**src/rtl/route_read_ctrl.sv**
```systemverilog
// route_read_ctrl: drains the route FIFO in bursts onto a valid/ready stream, hiding the 1-cycle read latency.
// Define ROUTE_READ_PERF_EN to build the perf_stall counter; otherwise perf_stall is tied to 0.
module route_read_ctrl #(
    parameter int WIDTH      = 128,
    parameter int ADDR_BITS  = 10,
    parameter int FRAME_BITS = 16
) (
    input  logic                  clk,
    input  logic                  rst,
    input  logic                  start,
    input  logic [ADDR_BITS:0]    burst_len,
    input  logic [FRAME_BITS-1:0] burst_num,
    output logic [ADDR_BITS:0]    M_count,
    input  logic                  M_Ready,
    output logic                  rd_en,
    input  logic [WIDTH-1:0]      fifo_dout,
    input  logic                  fifo_empty,
    output logic [WIDTH-1:0]      m_data,
    output logic                  m_valid,
    input  logic                  m_ready,
    output logic                  m_last,
    output logic                  busy,
    output logic                  done,
    output logic [31:0]           perf_stall
);
    localparam int PW = ADDR_BITS + 1 + FRAME_BITS;
    localparam logic [1:0] IDLE = 2'd0, WAIT = 2'd1, BURST = 2'd2, DRAIN = 2'd3;

    logic [1:0]            state_q, state_d, hold_q, hold_d;
    logic [ADDR_BITS:0]    len_q, len_d, beats_q, beats_d;
    logic [FRAME_BITS-1:0] num_q, num_d, bursts_q, bursts_d;
    logic                  inflight_q, inflight_d, zdone_q, zdone_d;
    logic [WIDTH-1:0]      buf_q [4];
    logic [WIDTH-1:0]      buf_d [4];
    logic [1:0]            wptr_q, wptr_d, rptr_q, rptr_d;
    logic [2:0]            occ_q, occ_d;
    logic [PW-1:0]         emit_q, emit_d, total;
    logic                  go, accept;

    always_comb begin
        go         = state_q == IDLE && start && burst_len != '0 && burst_num != '0;
        zdone_d    = state_q == IDLE && start && !go;
        total      = PW'(len_q) * PW'(num_q);
        m_valid    = occ_q != 3'd0;
        accept     = m_valid && m_ready;
        m_last     = m_valid && emit_q == total - PW'(1);
        m_data     = m_valid ? buf_q[rptr_q] : '0;
        // occ+inflight bounds everything already committed to the 4-entry buffer
        rd_en      = state_q == BURST && beats_q != '0 && !fifo_empty && (occ_q + 3'(inflight_q)) < 3'd4;
        done       = zdone_q || (state_q == DRAIN && accept && m_last);
        busy       = state_q != IDLE;
        M_count    = len_q;
        inflight_d = rd_en;
        state_d    = state_q;
        len_d      = len_q;
        num_d      = num_q;
        beats_d    = rd_en ? beats_q - (ADDR_BITS+1)'(1) : beats_q;
        bursts_d   = bursts_q;
        hold_d     = hold_q != 2'd0 ? hold_q - 2'd1 : hold_q;
        emit_d     = go ? '0 : accept ? emit_q + PW'(1) : emit_q;
        if (go) begin
            state_d  = WAIT;
            len_d    = burst_len;
            num_d    = burst_num;
            beats_d  = burst_len;
            bursts_d = burst_num;
            hold_d   = 2'd0;
        end
        if (state_q == WAIT && M_Ready && hold_q == 2'd0) state_d = BURST;
        // M_Ready lags our reads by 2 cycles, so hold off before trusting it again
        if (state_q == BURST && beats_d == '0) begin
            state_d  = bursts_q > FRAME_BITS'(1) ? WAIT : DRAIN;
            bursts_d = bursts_q - FRAME_BITS'(1);
            beats_d  = len_q;
            hold_d   = 2'd2;
        end
        if (state_q == DRAIN && accept && m_last) state_d = IDLE;
        buf_d = buf_q;
        if (inflight_q) buf_d[wptr_q] = fifo_dout;
        wptr_d = wptr_q + 2'(inflight_q);
        rptr_d = rptr_q + 2'(accept);
        occ_d  = occ_q + 3'(inflight_q) - 3'(accept);
    end

    always_ff @(posedge clk) begin
        if (rst) begin
            state_q    <= IDLE;
            hold_q     <= '0;
            len_q      <= '0;
            beats_q    <= '0;
            num_q      <= '0;
            bursts_q   <= '0;
            inflight_q <= 1'b0;
            zdone_q    <= 1'b0;
            wptr_q     <= '0;
            rptr_q     <= '0;
            occ_q      <= '0;
            emit_q     <= '0;
        end else begin
            state_q    <= state_d;
            hold_q     <= hold_d;
            len_q      <= len_d;
            beats_q    <= beats_d;
            num_q      <= num_d;
            bursts_q   <= bursts_d;
            inflight_q <= inflight_d;
            zdone_q    <= zdone_d;
            wptr_q     <= wptr_d;
            rptr_q     <= rptr_d;
            occ_q      <= occ_d;
            emit_q     <= emit_d;
        end
    end

    always_ff @(posedge clk) buf_q <= buf_d;

`ifdef ROUTE_READ_PERF_EN
    logic [31:0] perf_q, perf_d;

    always_comb perf_d = go ? '0 : (state_q == BURST && beats_q != '0 && !rd_en && perf_q != '1) ? perf_q + 32'd1 : perf_q;

    always_ff @(posedge clk) perf_q <= rst ? '0 : perf_d;

    assign perf_stall = perf_q;
`else
    assign perf_stall = '0;
`endif
endmodule

```
**config.mk**
```make
export PLATFORM = asap7
export DESIGN_NAME = route_read_ctrl
export DESIGN_NICKNAME = d
export VERILOG_FILES = /design/src/rtl/route_read_ctrl.sv
export SDC_FILE = /design/constraint.sdc
export NUM_CORES = 1
export LEC_CHECK = 0
export BUFFER_PORTS_ARGS = -buffer_cell BUFx2_ASAP7_75t_R
export CAP_MARGIN = 5
export CORE_ASPECT_RATIO = 0.8
export CORE_UTILIZATION = 60
export CORNER = TC
export DETAILED_ROUTE_END_ITERATION = 8
export PLACE_DENSITY = 0.82
export RECOVER_POWER = 25
export SYNTH_ARGS = -nofsm -noshare
export SYNTH_HDL_FRONTEND = slang
export SYNTH_SLANG_ARGS = --single-unit
```
**constraint.sdc**
```tcl
# times in ps, capacitances in fF
create_clock -name clk -period 2130 [get_ports clk]
set_input_delay 106.5 -clock clk [delete_from_list [all_inputs] [get_ports clk]]
set_output_delay 106.5 -clock clk [all_outputs]
set_load 5 [all_outputs]
```
=== Word level (Yosys, flattened, before mapping) ===
Cells that the tools add are included.
Widths: inputs -> output; s select.

* Magnitude comparators: 5
* Reductions and logical operators: 33
* $add $sub $neg: 9
* Bitwise gates (word level): 2
* Multiply operators: 1
* Equal/unequal tests: 4
* Multiplexer cells: 19

{| class="wikitable"
|+ Operator list
! kind !! count
|-
| $bwmux 512 || 1
|-
| $mux 128 || 4
|-
| $bmux 128 s2 || 1
|-
| $demux 128 s2 || 1
|-
| $mux 11 || 3
|-
| $mux 16 || 2
|-
| $add 27x1->27 const B || 1
|-
| $eq 27x27->1 || 1
|-
| $mul 11x16->27 || 1
|-
| $sub 27x1->27 const B || 1
|-
| $reduce_bool 11->1 || 2
|-
| $gt 16x1->1 const B || 1
|-
| $reduce_bool 16->1 || 1
|-
| $sub 16x1->16 const B || 1
|-
| $logic_and 1x1->1 || 15
|-
| $mux 2 || 7
|-
| $logic_not 11->1 || 1
|-
| $sub 11x1->11 const B || 1
|-
| $reduce_bool 3->1 || 3
|-
| $ge 3x3->1 const B || 2
|-
| $not 2->3 || 2
|-
| $reduce_bool 2->1 || 3
|-
| $add 2x1->2 || 2
|-
| $eq 2x2->1 const B || 2
|-
| other kinds (11) || 14
|}

* Input port bits: 161
* Register bits: 606
* Logic and storage cells: 90
* Output and inout port bits: 176

=== Longest topological paths before layout ===
Gate-level depths: netlist of the first run.

* Depth in word-level cells: 9
* Mapped depth: 26
* Mapped depth without buffers: 23

=== Worst setup path before layout of the first run ===
OpenSTA, ideal clock, no wires.

* Kind: register to output
* Start point: reg len_q[8], in the netlist M_count[8]
* End point: out done
* Data required time: 2,023.5 ps
* Cell stages (with the launch flop): 24
* Path slack: 1,091.5 ps
* Path buffers: 2
* Arrival: 932.0 ps
* Path through: DFFHQNx1 > BUFx2 > BUFx2 > NOR2x1 > FAx1 > FAx1 > FAx1 > INVx1 > FAx1 > INVx1 > FAx1 > XOR2x2 > AND2x2 > NAND2x1 > AOI21x1 > OR3x1 > OA21x2 > AND5x1 > AND5x1 > AND5x1 > AND5x1 > AND5x1 > AND4x1 > OR2x2

* Word-level cells in the longest chain between the ends: 6

{| class="wikitable"
|+ Ends and longest elaborated chain
! item !! line !! RTL
|-
| start: declaration || 30 || <nowiki>logic [ADDR_BITS:0] len_q, len_d, beats_q, beats_d;</nowiki>
|-
| start signal: assignment || 102 || <nowiki>len_q <= len_d;</nowiki>
|-
| $mul 11x16->27 || 43 || <nowiki>total = PW'(len_q) * PW'(num_q);</nowiki>
|-
| $sub 27x1->27 || 46 || <nowiki>m_last = m_valid && emit_q == total - PW'(1);</nowiki>
|-
| $eq 27x27->1 || 46 ||
|-
| $logic_and 1x1->1 || 46 ||
|-
| $logic_and 1x1->1 || 50 || <nowiki>done = zdone_q || (state_q == DRAIN && accept && m_last);</nowiki>
|-
| $logic_or 1x1->1 || 50 ||
|-
| end: declaration || 23 || <nowiki>output logic done,</nowiki>
|}

Every way passes these cells.

=== Worst setup path in the final report of the first run ===
* Start point: reg len_q[3], in the netlist M_count[3]
* End point: out done

The elaborated chain is that of the path after synthesis.

==> results of run 1 <==
-- power groups by stage --
stage               logic (mW)  clock network (mW)  registers [mW]
finish                   0.577               0.244           0.439
floorplan                0.522                   0           0.438
CTS                      0.575               0.247           0.440
global route             0.603               0.256           0.441
global placement         0.569                   0           0.451
detailed placement       0.574                   0           0.452
-- layout by cell type, fill, tap and decap left out, types with 12 or more instances in the layout --
cell type / Yosys / routed
OA211x2_ASAP7_75t_R: 291 / 291
XNOR2x2_ASAP7_75t_R: 88 / 88
TIELOx1_ASAP7_75t_R: 1 / 32
NOR2x1_ASAP7_75t_R: 695 / 695
OA21x2_ASAP7_75t_R: 190 / 190
MAJx2_ASAP7_75t_R: 29 / 29
NAND2x1_ASAP7_75t_R: 324 / 324
OR4x1_ASAP7_75t_R: 12 / 12
AND5x1_ASAP7_75t_R: 12 / 12
XOR2x2_ASAP7_75t_R: 61 / 61
FAx1_ASAP7_75t_R: 121 / 121
INVx1_ASAP7_75t_R: 465 / 464
AND2x2_ASAP7_75t_R: 44 / 44
DFFHQNx1_ASAP7_75t_R: 606 / 604
OR2x2_ASAP7_75t_R: 68 / 68
AO21x1_ASAP7_75t_R: 569 / 569
AND4x1_ASAP7_75t_R: 16 / 16
AOI21x1_ASAP7_75t_R: 15 / 15
AND3x1_ASAP7_75t_R: 55 / 55
BUFx16f_ASAP7_75t_R: 0 / 28
BUFx2_ASAP7_75t_R: 321 / 320
OR3x1_ASAP7_75t_R: 53 / 53
-- critical path, cell delays in order, from the launching register on --
cell and delay [ps]:
DFFHQNx1_ASAP7_75t_R 137, NOR2x1_ASAP7_75t_R 40, FAx1_ASAP7_75t_R 73, XNOR2x2_ASAP7_75t_R 50
FAx1_ASAP7_75t_R 65, FAx1_ASAP7_75t_R 61, INVx1_ASAP7_75t_R 22, FAx1_ASAP7_75t_R 113
XOR2x2_ASAP7_75t_R 66, XNOR2x2_ASAP7_75t_R 45, NAND2x1_ASAP7_75t_R 13, AND3x1_ASAP7_75t_R 25
AND4x1_ASAP7_75t_R 32, AND5x1_ASAP7_75t_R 39, AND5x1_ASAP7_75t_R 38, AND5x1_ASAP7_75t_R 39
AND5x1_ASAP7_75t_R 42, AND5x1_ASAP7_75t_R 46, AND4x1_ASAP7_75t_R 45, OR2x2_ASAP7_75t_R 25
BUFx2_ASAP7_75t_R 26
-- metal layers --
metal  routed length [um]  track usage, %
M7                      0               0
M2                   3700            29.5
M4                   1180            3.11
M3                   4350            22.5
M5                    353            2.34
M6                      0               0
-- flip-flops by register name (all words and copies together), names as in the netlist --
register	flops
state_q	2
beats_q	11
wptr_q	2
num_q	16
hold_q	2
occ_q	3
inflight_q	1
buf_q	512
M_count	11
emit_q	27
bursts_q	16
rptr_q	2
zdone_q	1
-- cells by family (layout without fill, tap and decap cells) --
| kind of cell | count (synthesis) | count (layout) | share of synthesized area [%] |
|---|---|---|---|
| compound gates | 1117 | 1117 | 22.4 |
| flops | 606 | 606 | 35.3 |
| buf+inv | 789 | 856 | 8.78 |
| simple gates | 1299 | 1299 | 23.1 |
| xor+xnor | 149 | 149 | 4.77 |
| fa+ha+maj | 150 | 150 | 5.69 |
| other cells | 1 | 32 | 0.00873 |
-- final timing paths --
path / startpoint / to / slack [ps] / cells after the start
max: M_count[3] / done / 858 / 20
min: fifo_dout[103] / buf_q[359] / 17 / 2
max reg2reg: M_count[3] / state_q[0] / 1098 / 19
min reg2reg: emit_q[0] / emit_q[1] / 62 / 2
-- per-stage QoR --
step / instance area (um2) / instances
5_1_grt: 525 / 4447
3_5_place_dp: 511 / 4388
4_1_cts: 525 / 4446
2_1_floorplan: 502 / 4142
6_report: 525 / 4447
3_3_place_gp: 511 / 4388
-- final cells by class --
class | instances | area share (%)
Clock buffer | 48 | 2.35
Clock inverter | 10 | 0.292
Inverter | 465 | 3.88
Multi-Input combinational cell | 2715 | 53.4
Sequential cell | 606 | 33.7
Tap cell | 238 | 1.32
Tie cell | 32 | 0.267
Timing Repair Buffer | 333 | 4.82
==> impl_summary.log, run 1 <==
INFO  metric hold-worst-slack = 17.3 ps
INFO  metric cts_max_level = 1
INFO  metric routed_wirelength = 9590 um
INFO  metric multi_input_area = 280 um2
INFO  metric share_of_layout_cells_above_drive_strength_1 = 27.8%
INFO  metric setup_skew_after_layout = 17.6 ps
INFO  metric synth_top_cell_area_share = 35.3%
INFO  metric floorplan.die.height = 27.8 um
INFO  metric fillers = 4288
INFO  metric total_leakage_power = 498 nW
INFO  metric slew_viol_final = 383
INFO  metric minimum_setup_slack_after_placement = 979 ps
INFO  metric wire_per_inst = 2.16 um
INFO  metric power_per_cell_area = 2400 mW/mm2
INFO  metric netSwitchingFraction = 35.2%
INFO  metric power.ir.vdd_worst = 1520 uV
INFO  metric timing.setup.critical_path_class = reg -> out
INFO  metric min_period = 1272 ps
INFO  metric post_cts.resized_instances = 0
INFO  metric synth_async_sr_flop_share = 0%
INFO  metric mappedNetlistArea = 501 um2
INFO  metric power_report.internal_total = 816 uW
INFO  metric total_half_perimeter_wirelength_after_legalization_and_detailed_placement = 6510 um
INFO  metric total_power = 1.26 mW
INFO  metric design.die.area = 955 um2
INFO  metric postLayoutCoreUtil = 63.5%
INFO  metric grt_start_max_net_pins = 170
INFO  metric post-cts-setup-buffer-count = 0
INFO  metric kind_of_path_behind_the_tightest_hold_check = in -> reg
INFO  metric fp-row-count = 95
INFO  metric netlist_instances = 4111
INFO  metric worst_setup_ep_type = primary output
INFO  metric first_global_vias = 29747
INFO  metric clock_sink_total = 606
INFO  metric synth_seq_area_share = 35.3%
INFO  metric synth.lib_cells_used.distinct = 38
INFO  metric die_w = 34.3 um
INFO  metric buffer_ports.inserted = 304
INFO  metric critical_path_required = 2023 ps
INFO  metric slew-limit-headroom = -55.3%
INFO  metric cts-buffers-inserted = 31
INFO  metric cts-root-buf = BUFx8_ASAP7_75t_R
INFO  metric hold_viol = 0
INFO  metric num_vias = 33301
INFO  metric grt_pass1_wl = 15100 um
INFO  metric setup_tns = 0 ps
INFO  metric synth_seq_cells = 606
INFO  metric synth_most_common_cell = NOR2x1_ASAP7_75t_R
INFO  metric power.share.clock = 19.4%
INFO  metric layout.area.seq = 177 um2
INFO  metric area.growth.synth_to_final = 4.74%
INFO  metric ys.flop_type = DFFHQNx1_ASAP7_75t_R
INFO  metric critical_path.max_fanout = 20
INFO  metric power_frac_comb = 45.8%
INFO  metric violations = max-slew violations
INFO  metric clock_tree.buffer_depth = 3
INFO  metric post-route-drc-count = 0
INFO  metric number_of_nets_with_antenna_violations_after_routing = 0
INFO  metric drt_iter0_drc = 905
INFO  metric grt_usage = 11.7%
INFO  metric post-route-period-util = 59.7%
INFO  metric cap_violations = 0
INFO  metric grt_overflow_total = 0
INFO  metric insertedDiodeCount = 0
INFO  metric report.final.setup_viol = 0
INFO  metric drt_first_pass_iters = 4
INFO  metric crit_arrival = 1166 ps
INFO  metric max_clock_freq = 0.786 GHz
INFO  metric grt_setup_unrepaired = false
INFO  metric setup.worst_path.start_class = register
INFO  metric routed_via_density = 7.49
INFO  metric avgSynthCellArea = 0.122 um2
INFO  metric worstMarginPinSlew = 497 ps
INFO  metric initial_utilization = 60.6%
INFO  metric setup_ws_final = 858 ps
INFO  metric ys_warn_count = 1
INFO  metric synthTopCellsByCount = NOR2x1_ASAP7_75t_R (695), DFFHQNx1_ASAP7_75t_R (606), AO21x1_ASAP7_75t_R (569), INVx1_ASAP7_75t_R (465), NAND2x1_ASAP7_75t_R (324)
INFO  metric worst_skew_late_latency = 114 ps
INFO  metric clk_pin_slew_worst_paths = 24 ps
INFO  metric power.net_switching = 444 uW
INFO  metric holdBufCountCts = 0
INFO  metric core_region_area = 827 um2
INFO  metric design.portCount = 337
INFO  metric netlist.top_cell.by_area = DFFHQNx1_ASAP7_75t_R
INFO  metric finalNetCount = 4466
INFO  metric status = finished with violations
INFO  metric share_seq_of_total_power = 34.8%
INFO  metric tritoncts = done
INFO  metric routabilityCongestion = 0.584
INFO  metric netlist_top_cells_area = DFFHQNx1_ASAP7_75t_R (35%), NOR2x1_ASAP7_75t_R (12%), AO21x1_ASAP7_75t_R (9.9%), OA211x2_ASAP7_75t_R (6.8%), NAND2x1_ASAP7_75t_R (5.7%)
(Power assumes the default switching activity.)
==> run 2, diff against run 1 <==
Settings changed: CORE_UTILIZATION 60 to 55, PLACE_DENSITY 0.82 to 0.79.
Clock period 2130 ps to 1105 ps, I/O delays scaled along.
==> impl_summary.log, run 2 (synthesized netlist as in run 1, its figures left out) <==
INFO  metric biggestRegsByFlops = buf_q (512), emit_q (27)
INFO  metric m3RoutedLength = 4930 um
INFO  metric design.die.area = 0.00104 mm2
INFO  metric wl_m4 = 1260 um
INFO  metric critical-path-max-stage-delay = 79 ps
INFO  metric insertedDiodeCount = 0
INFO  metric area.growth.synth_to_final = 14.0%
INFO  metric routed_wirelength = 10500 um
INFO  metric die_w = 35.7 um
INFO  metric status = complete, no violations
INFO  metric drt_iter0_drc = 843
INFO  metric setup_skew_after_layout = 12.5 ps
INFO  metric routed_m2_length = 3980 um
INFO  metric critPathMostFrequentCell = AND5x1_ASAP7_75t_R
INFO  metric buffer_ports.inserted = 304
INFO  metric cap_violations = 0
INFO  metric critical_path.max_fanout = 7
INFO  metric worst_setup_ep_type = primary output
INFO  metric post-route-drc-count = 0
INFO  metric slew_viol_final = 0
INFO  metric cts-buffers-inserted = 31
INFO  metric post-route-period-util = 97.3%
INFO  metric crit_path_top_delay_cell = DFFHQNx2_ASAP7_75t_R
INFO  metric report.final.setup_viol = 0
INFO  metric total_power = 2.52 mW
INFO  metric setup.worst_path.start_class = register
INFO  metric critical_path_required = 1050 ps
INFO  metric finalNetCount = 5048
INFO  metric place.detailed.instances = 4422
INFO  metric design.portCount = 337
INFO  metric timing.setup.critical_path_class = reg -> out
INFO  metric clock_sink_total = 606
INFO  metric clk_pin_slew_worst_paths = 20 ps
INFO  metric routed_via_density = 7.19
INFO  metric grt_pass1_wl = 16300 um
INFO  metric worstMarginPinSlew = 315 ps
INFO  metric grt_usage = 11.7%
INFO  metric wire_per_inst = 2.08 um
INFO  metric power_per_cell_area = 4420 mW/mm2
INFO  metric total_half_perimeter_wirelength_after_legalization_and_detailed_placement = 6700 um
INFO  metric drt_first_pass_iters = 4
INFO  metric number_of_nets_with_antenna_violations_after_routing = 0
INFO  metric cts_max_level = 1
INFO  metric grt_overflow_total = 0
INFO  metric fp-row-count = 99
INFO  metric routabilityCongestion = 0.581
INFO  metric initial_utilization = 55.6%
INFO  metric top_reg_by_flops = buf_q
INFO  metric tritoncts = done
INFO  metric power.ir.vdd_worst = 2120 uV
INFO  metric clock_tree.buffer_depth = 3
INFO  metric total_leakage_power = 554 nW
INFO  metric grt_start_max_net_pins = 175
INFO  metric largest_register_ffs = 512
INFO  metric kind_of_path_behind_the_tightest_hold_check = in -> reg
INFO  metric hold_viol = 0
INFO  metric crit_arrival = 1020 ps
INFO  metric most-common-layout-cells = BUFx2_ASAP7_75t_R (798), NOR2x1_ASAP7_75t_R (693), DFFHQNx1_ASAP7_75t_R (589), AO21x1_ASAP7_75t_R (569), INVx1_ASAP7_75t_R (464)
INFO  metric first_global_vias = 32733
INFO  metric cts-root-buf = BUFx8_ASAP7_75t_R
INFO  metric max_clock_freq = 0.930 GHz
INFO  metric final_cells = 5038
INFO  metric final_common_cell = BUFx2_ASAP7_75t_R
INFO  metric num_vias = 36242
INFO  metric stdcell_area = 571 um2
INFO  metric floorplan.die.height = 29.0 um
INFO  metric slew-limit-headroom = 1.45%
INFO  metric core_region_area = 901 um2
INFO  metric hold-worst-slack = 5.49 ps
INFO  metric number_of_buffers_and_inverters_on_the_critical_path = 6
INFO  metric timing.critical_path.max_delay_family = simple AND/OR/NAND/NOR gates
INFO  metric min_period = 1075 ps
INFO  metric share_of_layout_cells_above_drive_strength_1 = 37.0%
INFO  metric worst_skew_late_latency = 110 ps
INFO  metric placedInstanceArea = 514 um2
run 2: per-layer routing:
metal	GRT usage (%)	vias to the layer above	part of all wire, %
M1	-	14345	-
M2	28.9	19488	38
M4	3.02	262	12
M7	0	-	0
M5	1.96	0	2.9
M3	23.4	2147	47
M6	0	0	0
run 2: area by class of cell:
type	count	area, um2
fillers	4427	330
multi-input cells	2715	280
flip-flops and latches	606	177
repair buffers	915	70.7
inverters	465	20.4
clock buffers	50	12.5
well taps	248	7.23
clock inverters	7	1.41
tie cells	32	1.40
run 2: worst paths after layout:
path	from	end	slack (ps)	cells after the start
worst max-delay path	num_q[6]	done	30	25
worst min-delay path	fifo_dout[112]	buf_q[368]	5	4
worst max register to register	num_q[6]	state_q[0]	192	25
worst min register to register	buf_q[291]	buf_q[291]	72	2
run 2: repair_timing:
item                                   CTS  global route
pin swaps                               20            48
hold buffers                           474            14
endpoints found under the hold margin  560            21
setup buffers                           25            44
setup endpoints to repair                2             2
gates resized for setup                 14            10
run 2: through the flow:
stage	TNS [ps]	setup WS (ps)	utilization [%]
after detailed placement	0	55.1	57.0
after global routing	-20.8	-20.8	63.4
after floorplan	0	118	-
after CTS	0	1.14	62.7
final	0	29.7	63.4
after global placement	0	57.0	57.0
run 2: worst register-to-register path, stage delays in order, from the launching register on:
cell and delay [ps]:
DFFHQNx2_ASAP7_75t_R 79, BUFx3_ASAP7_75t_R 38, NOR2x1_ASAP7_75t_R 21, FAx1_ASAP7_75t_R 47
INVx1_ASAP7_75t_R 21, FAx1_ASAP7_75t_R 45, BUFx3_ASAP7_75t_R 26, XNOR2x2_ASAP7_75t_R 30
XNOR2x2_ASAP7_75t_R 37, FAx1_ASAP7_75t_R 37, INVx1_ASAP7_75t_R 19, FAx1_ASAP7_75t_R 67
BUFx3_ASAP7_75t_R 25, XOR2x2_ASAP7_75t_R 36, XOR2x2_ASAP7_75t_R 34, NOR2x1_ASAP7_75t_R 12
AO21x1_ASAP7_75t_R 17, AND4x1_ASAP7_75t_R 32, AND5x1_ASAP7_75t_R 39, AND5x1_ASAP7_75t_R 39
AND5x1_ASAP7_75t_R 40, AND5x1_ASAP7_75t_R 42, AND5x1_ASAP7_75t_R 42, AND4x2_ASAP7_75t_R 42
BUFx3_ASAP7_75t_R 20, NOR3x1_ASAP7_75t_R 12
run 2: where the power goes:
| group | total (mW) | internal, mW | switching, mW | leakage, nW |
|---|---|---|---|---|
| registers | 0.839 | 0.767 | 0.0715 | 135 |
| logic | 1.21 | 0.630 | 0.581 | 398 |
| clock network | 0.471 | 0.241 | 0.230 | 20.3 |
| total | 2.52 | 1.64 | 0.882 | 554 |
==> run 3, diff against run 2 <==
--- a/config.mk
+++ b/config.mk
@@ -14,4 +14,5 @@
 export PLACE_DENSITY = 0.79
 export RECOVER_POWER = 25
+export SKIP_CTS_REPAIR_TIMING = 1
 export SYNTH_ARGS = -nofsm -noshare
 export SYNTH_HDL_FRONTEND = slang
==> constraint.sdc (replaced) <==
# times in ps, capacitances in fF
create_clock -name clk -period 1105 [get_ports clk]
set_input_delay 0 -clock clk [delete_from_list [all_inputs] [get_ports clk]]
set_output_delay 0 -clock clk [all_outputs]
set_load 5 [all_outputs]
==> impl_summary.log, run 3 (synthesized netlist as in run 1, its figures left out) <==
INFO  metric status = finished with violations
INFO  metric violations = negative hold slack, max-slew violations
INFO  metric total_half_perimeter_wirelength_after_legalization_and_detailed_placement = 6680 um
INFO  metric number_of_nets_with_antenna_violations_after_routing = 0
INFO  metric drt_iter0_drc = 903
INFO  metric worstMarginPinSlew = 435 ps
INFO  metric clk_pin_slew_worst_paths = 20 ps
INFO  metric slew-limit-headroom = -36.0%
INFO  metric cts-buffers-inserted = 31
INFO  metric critical-path-max-stage-delay = 81 ps
INFO  metric largest_register_ffs = 512
INFO  metric rrSetupSlack = 164 ps
INFO  metric min_period = 1073 ps
INFO  metric post-route-drc-count = 0
INFO  metric insertedDiodeCount = 0
INFO  metric design.portCount = 337
INFO  metric clock_tree.buffer_depth = 3
INFO  metric grt_pass1_wl = 15300 um
INFO  metric total_power = 2.56 mW
INFO  metric netSwitchingFraction = 34.7%
INFO  metric share_of_layout_cells_above_drive_strength_1 = 42.0%
INFO  metric crit_path_cell_trace = BUFx3, BUFx3, NOR2x1, FAx1, FAx1, FAx1, INVx1, FAx1, INVx1, FAx1, BUFx3, XOR2x2, XOR2x2, OR3x1, OA21x2, AND5x1, AND5x1, AND5x1, AND5x1, AND5x1, AND4x1, OR2x2, BUFx2
INFO  metric biggestRegsByFlops = buf_q (512), emit_q (27)
INFO  metric timing.setup.critical_path_class = reg -> out
INFO  metric finalNetCount = 5465
INFO  metric num_vias = 38771
INFO  metric cts-root-buf = BUFx8_ASAP7_75t_R
INFO  metric crit_path_top_delay_cell = FAx1_ASAP7_75t_R
INFO  metric power.net_switching = 890 uW
INFO  metric max_clock_freq = 0.932 GHz
INFO  metric most-common-layout-cells = BUFx2_ASAP7_75t_R (1221), NOR2x1_ASAP7_75t_R (695), DFFHQNx1_ASAP7_75t_R (588), AO21x1_ASAP7_75t_R (569), INVx1_ASAP7_75t_R (464)
INFO  metric kind_of_path_behind_the_tightest_hold_check = in -> reg
INFO  metric total_leakage_power = 583 nW
INFO  metric setup.worst_path.start_class = register
INFO  metric grt_usage = 11.1%
INFO  metric fillers = 4034
INFO  metric drt_first_pass_iters = 4
INFO  metric power_frac_comb = 47.8%
INFO  metric minimum_setup_slack_after_placement = 89.1 ps
INFO  metric critical_path.max_fanout = 8
INFO  metric power.share.clock = 19.3%
INFO  metric report.final.setup_viol = 0
INFO  metric setup_skew_after_layout = 13.1 ps
INFO  metric hold-worst-slack = -78.9 ps
INFO  metric routabilityCongestion = 0.571
INFO  metric number_of_buffers_and_inverters_on_the_critical_path = 6
INFO  metric first_global_vias = 29660
INFO  metric grt_start_max_net_pins = 175
INFO  metric buffer_ports.inserted = 304
INFO  metric design.die.area = 0.00104 mm2
INFO  metric timing.critical_path.max_delay_family = adder cells
INFO  metric grt_overflow_total = 0
INFO  metric power_report.internal_total = 1.67 mW
INFO  metric area.growth.synth_to_final = 19.9%
INFO  metric power_per_cell_area = 4260 mW/mm2
INFO  metric post-route-period-util = 97.1%
INFO  metric initial_utilization = 55.6%
INFO  metric fp-row-count = 99
INFO  metric clock_sink_total = 606
INFO  metric top_reg_by_flops = buf_q
INFO  metric wire_per_inst = 2.08 um
INFO  metric power.ir.vdd_worst = 2310 uV
INFO  metric share_seq_of_total_power = 32.9%
INFO  metric die_w = 35.7 um
INFO  metric critical_path_required = 1105 ps
INFO  metric core_region_area = 901 um2
INFO  metric cap_violations = 0
INFO  metric routed_wirelength = 11300 um
INFO  metric final_common_cell = BUFx2_ASAP7_75t_R
INFO  metric setup_ws_final = 32.1 ps
INFO  metric slew_viol_final = 234
INFO  metric floorplan.die.height = 29.0 um
INFO  metric routed_via_density = 7.11
INFO  metric cts_max_level = 1
INFO  metric tritoncts = done
INFO  metric worst_setup_ep_type = primary output
INFO  metric hold_viol = 94
INFO  metric crit_arrival = 1073 ps
INFO  metric worst_skew_late_latency = 110 ps
-- run 3: final cells by class --
type                            instances  area (um2)  area share (%)
Clock buffer                           53        13.7            2.28
Clock inverter                          5       0.802           0.133
Inverter                              465        20.4            3.39
Multi-Input combinational cell       2715         280            46.6
Sequential cell                       606         177            29.5
Tap cell                              248        7.23            1.20
Tie cell                               32        1.40           0.233
Timing Repair Buffer                 1332         100            16.7
-- run 3: stage by stage --
| step | hold WS [ps] | cells | area [um2] | util [%] | setup TNS [ps] |
|---|---|---|---|---|---|
| global route | -86.3 | 5456 | 601 | 66.7 | -1.86 |
| CTS | -98.0 | 4473 | 528 | 58.6 | -38.7 |
| finish | -78.9 | 5456 | 601 | 66.7 | 0 |
| detailed placement | 29.9 | 4415 | 513 | 57.0 | 0 |
| global placement | 29.7 | 4415 | 513 | 57.0 | 0 |
| floorplan | 8.20 | 4142 | 502 | - | 0 |
-- run 3: final timing paths --
kind | start | to | depth (start not counted)
worst max-delay path | M_count[7] | done | 23
worst min-delay path | fifo_dout[12] | buf_q[12] | 2
worst max register to register | num_q[1] | state_q[0] | 21
worst min register to register | hold_q[1] | hold_q[0] | 2
-- run 3: power by group through the flow --
stage / Clock [mW] / Sequential (mW) / Combinational [mW]
after detailed placement: 0 / 0.870 / 1.11
after CTS: 0.496 / 0.846 / 1.11
final: 0.493 / 0.844 / 1.23
after floorplan: 0 / 0.844 / 1.01
after global placement: 0 / 0.869 / 1.10
after global routing: 0.514 / 0.847 / 1.28
-- run 3: layer usage --
| metal | wire length, um | track usage [%] |
|---|---|---|
| M2 | 4050 | 28.2 |
| M3 | 5490 | 21.1 |
| M4 | 1470 | 2.88 |
| M5 | 306 | 2.10 |
| M6 | 3 | 0 |
| M7 | 0 | 0 |
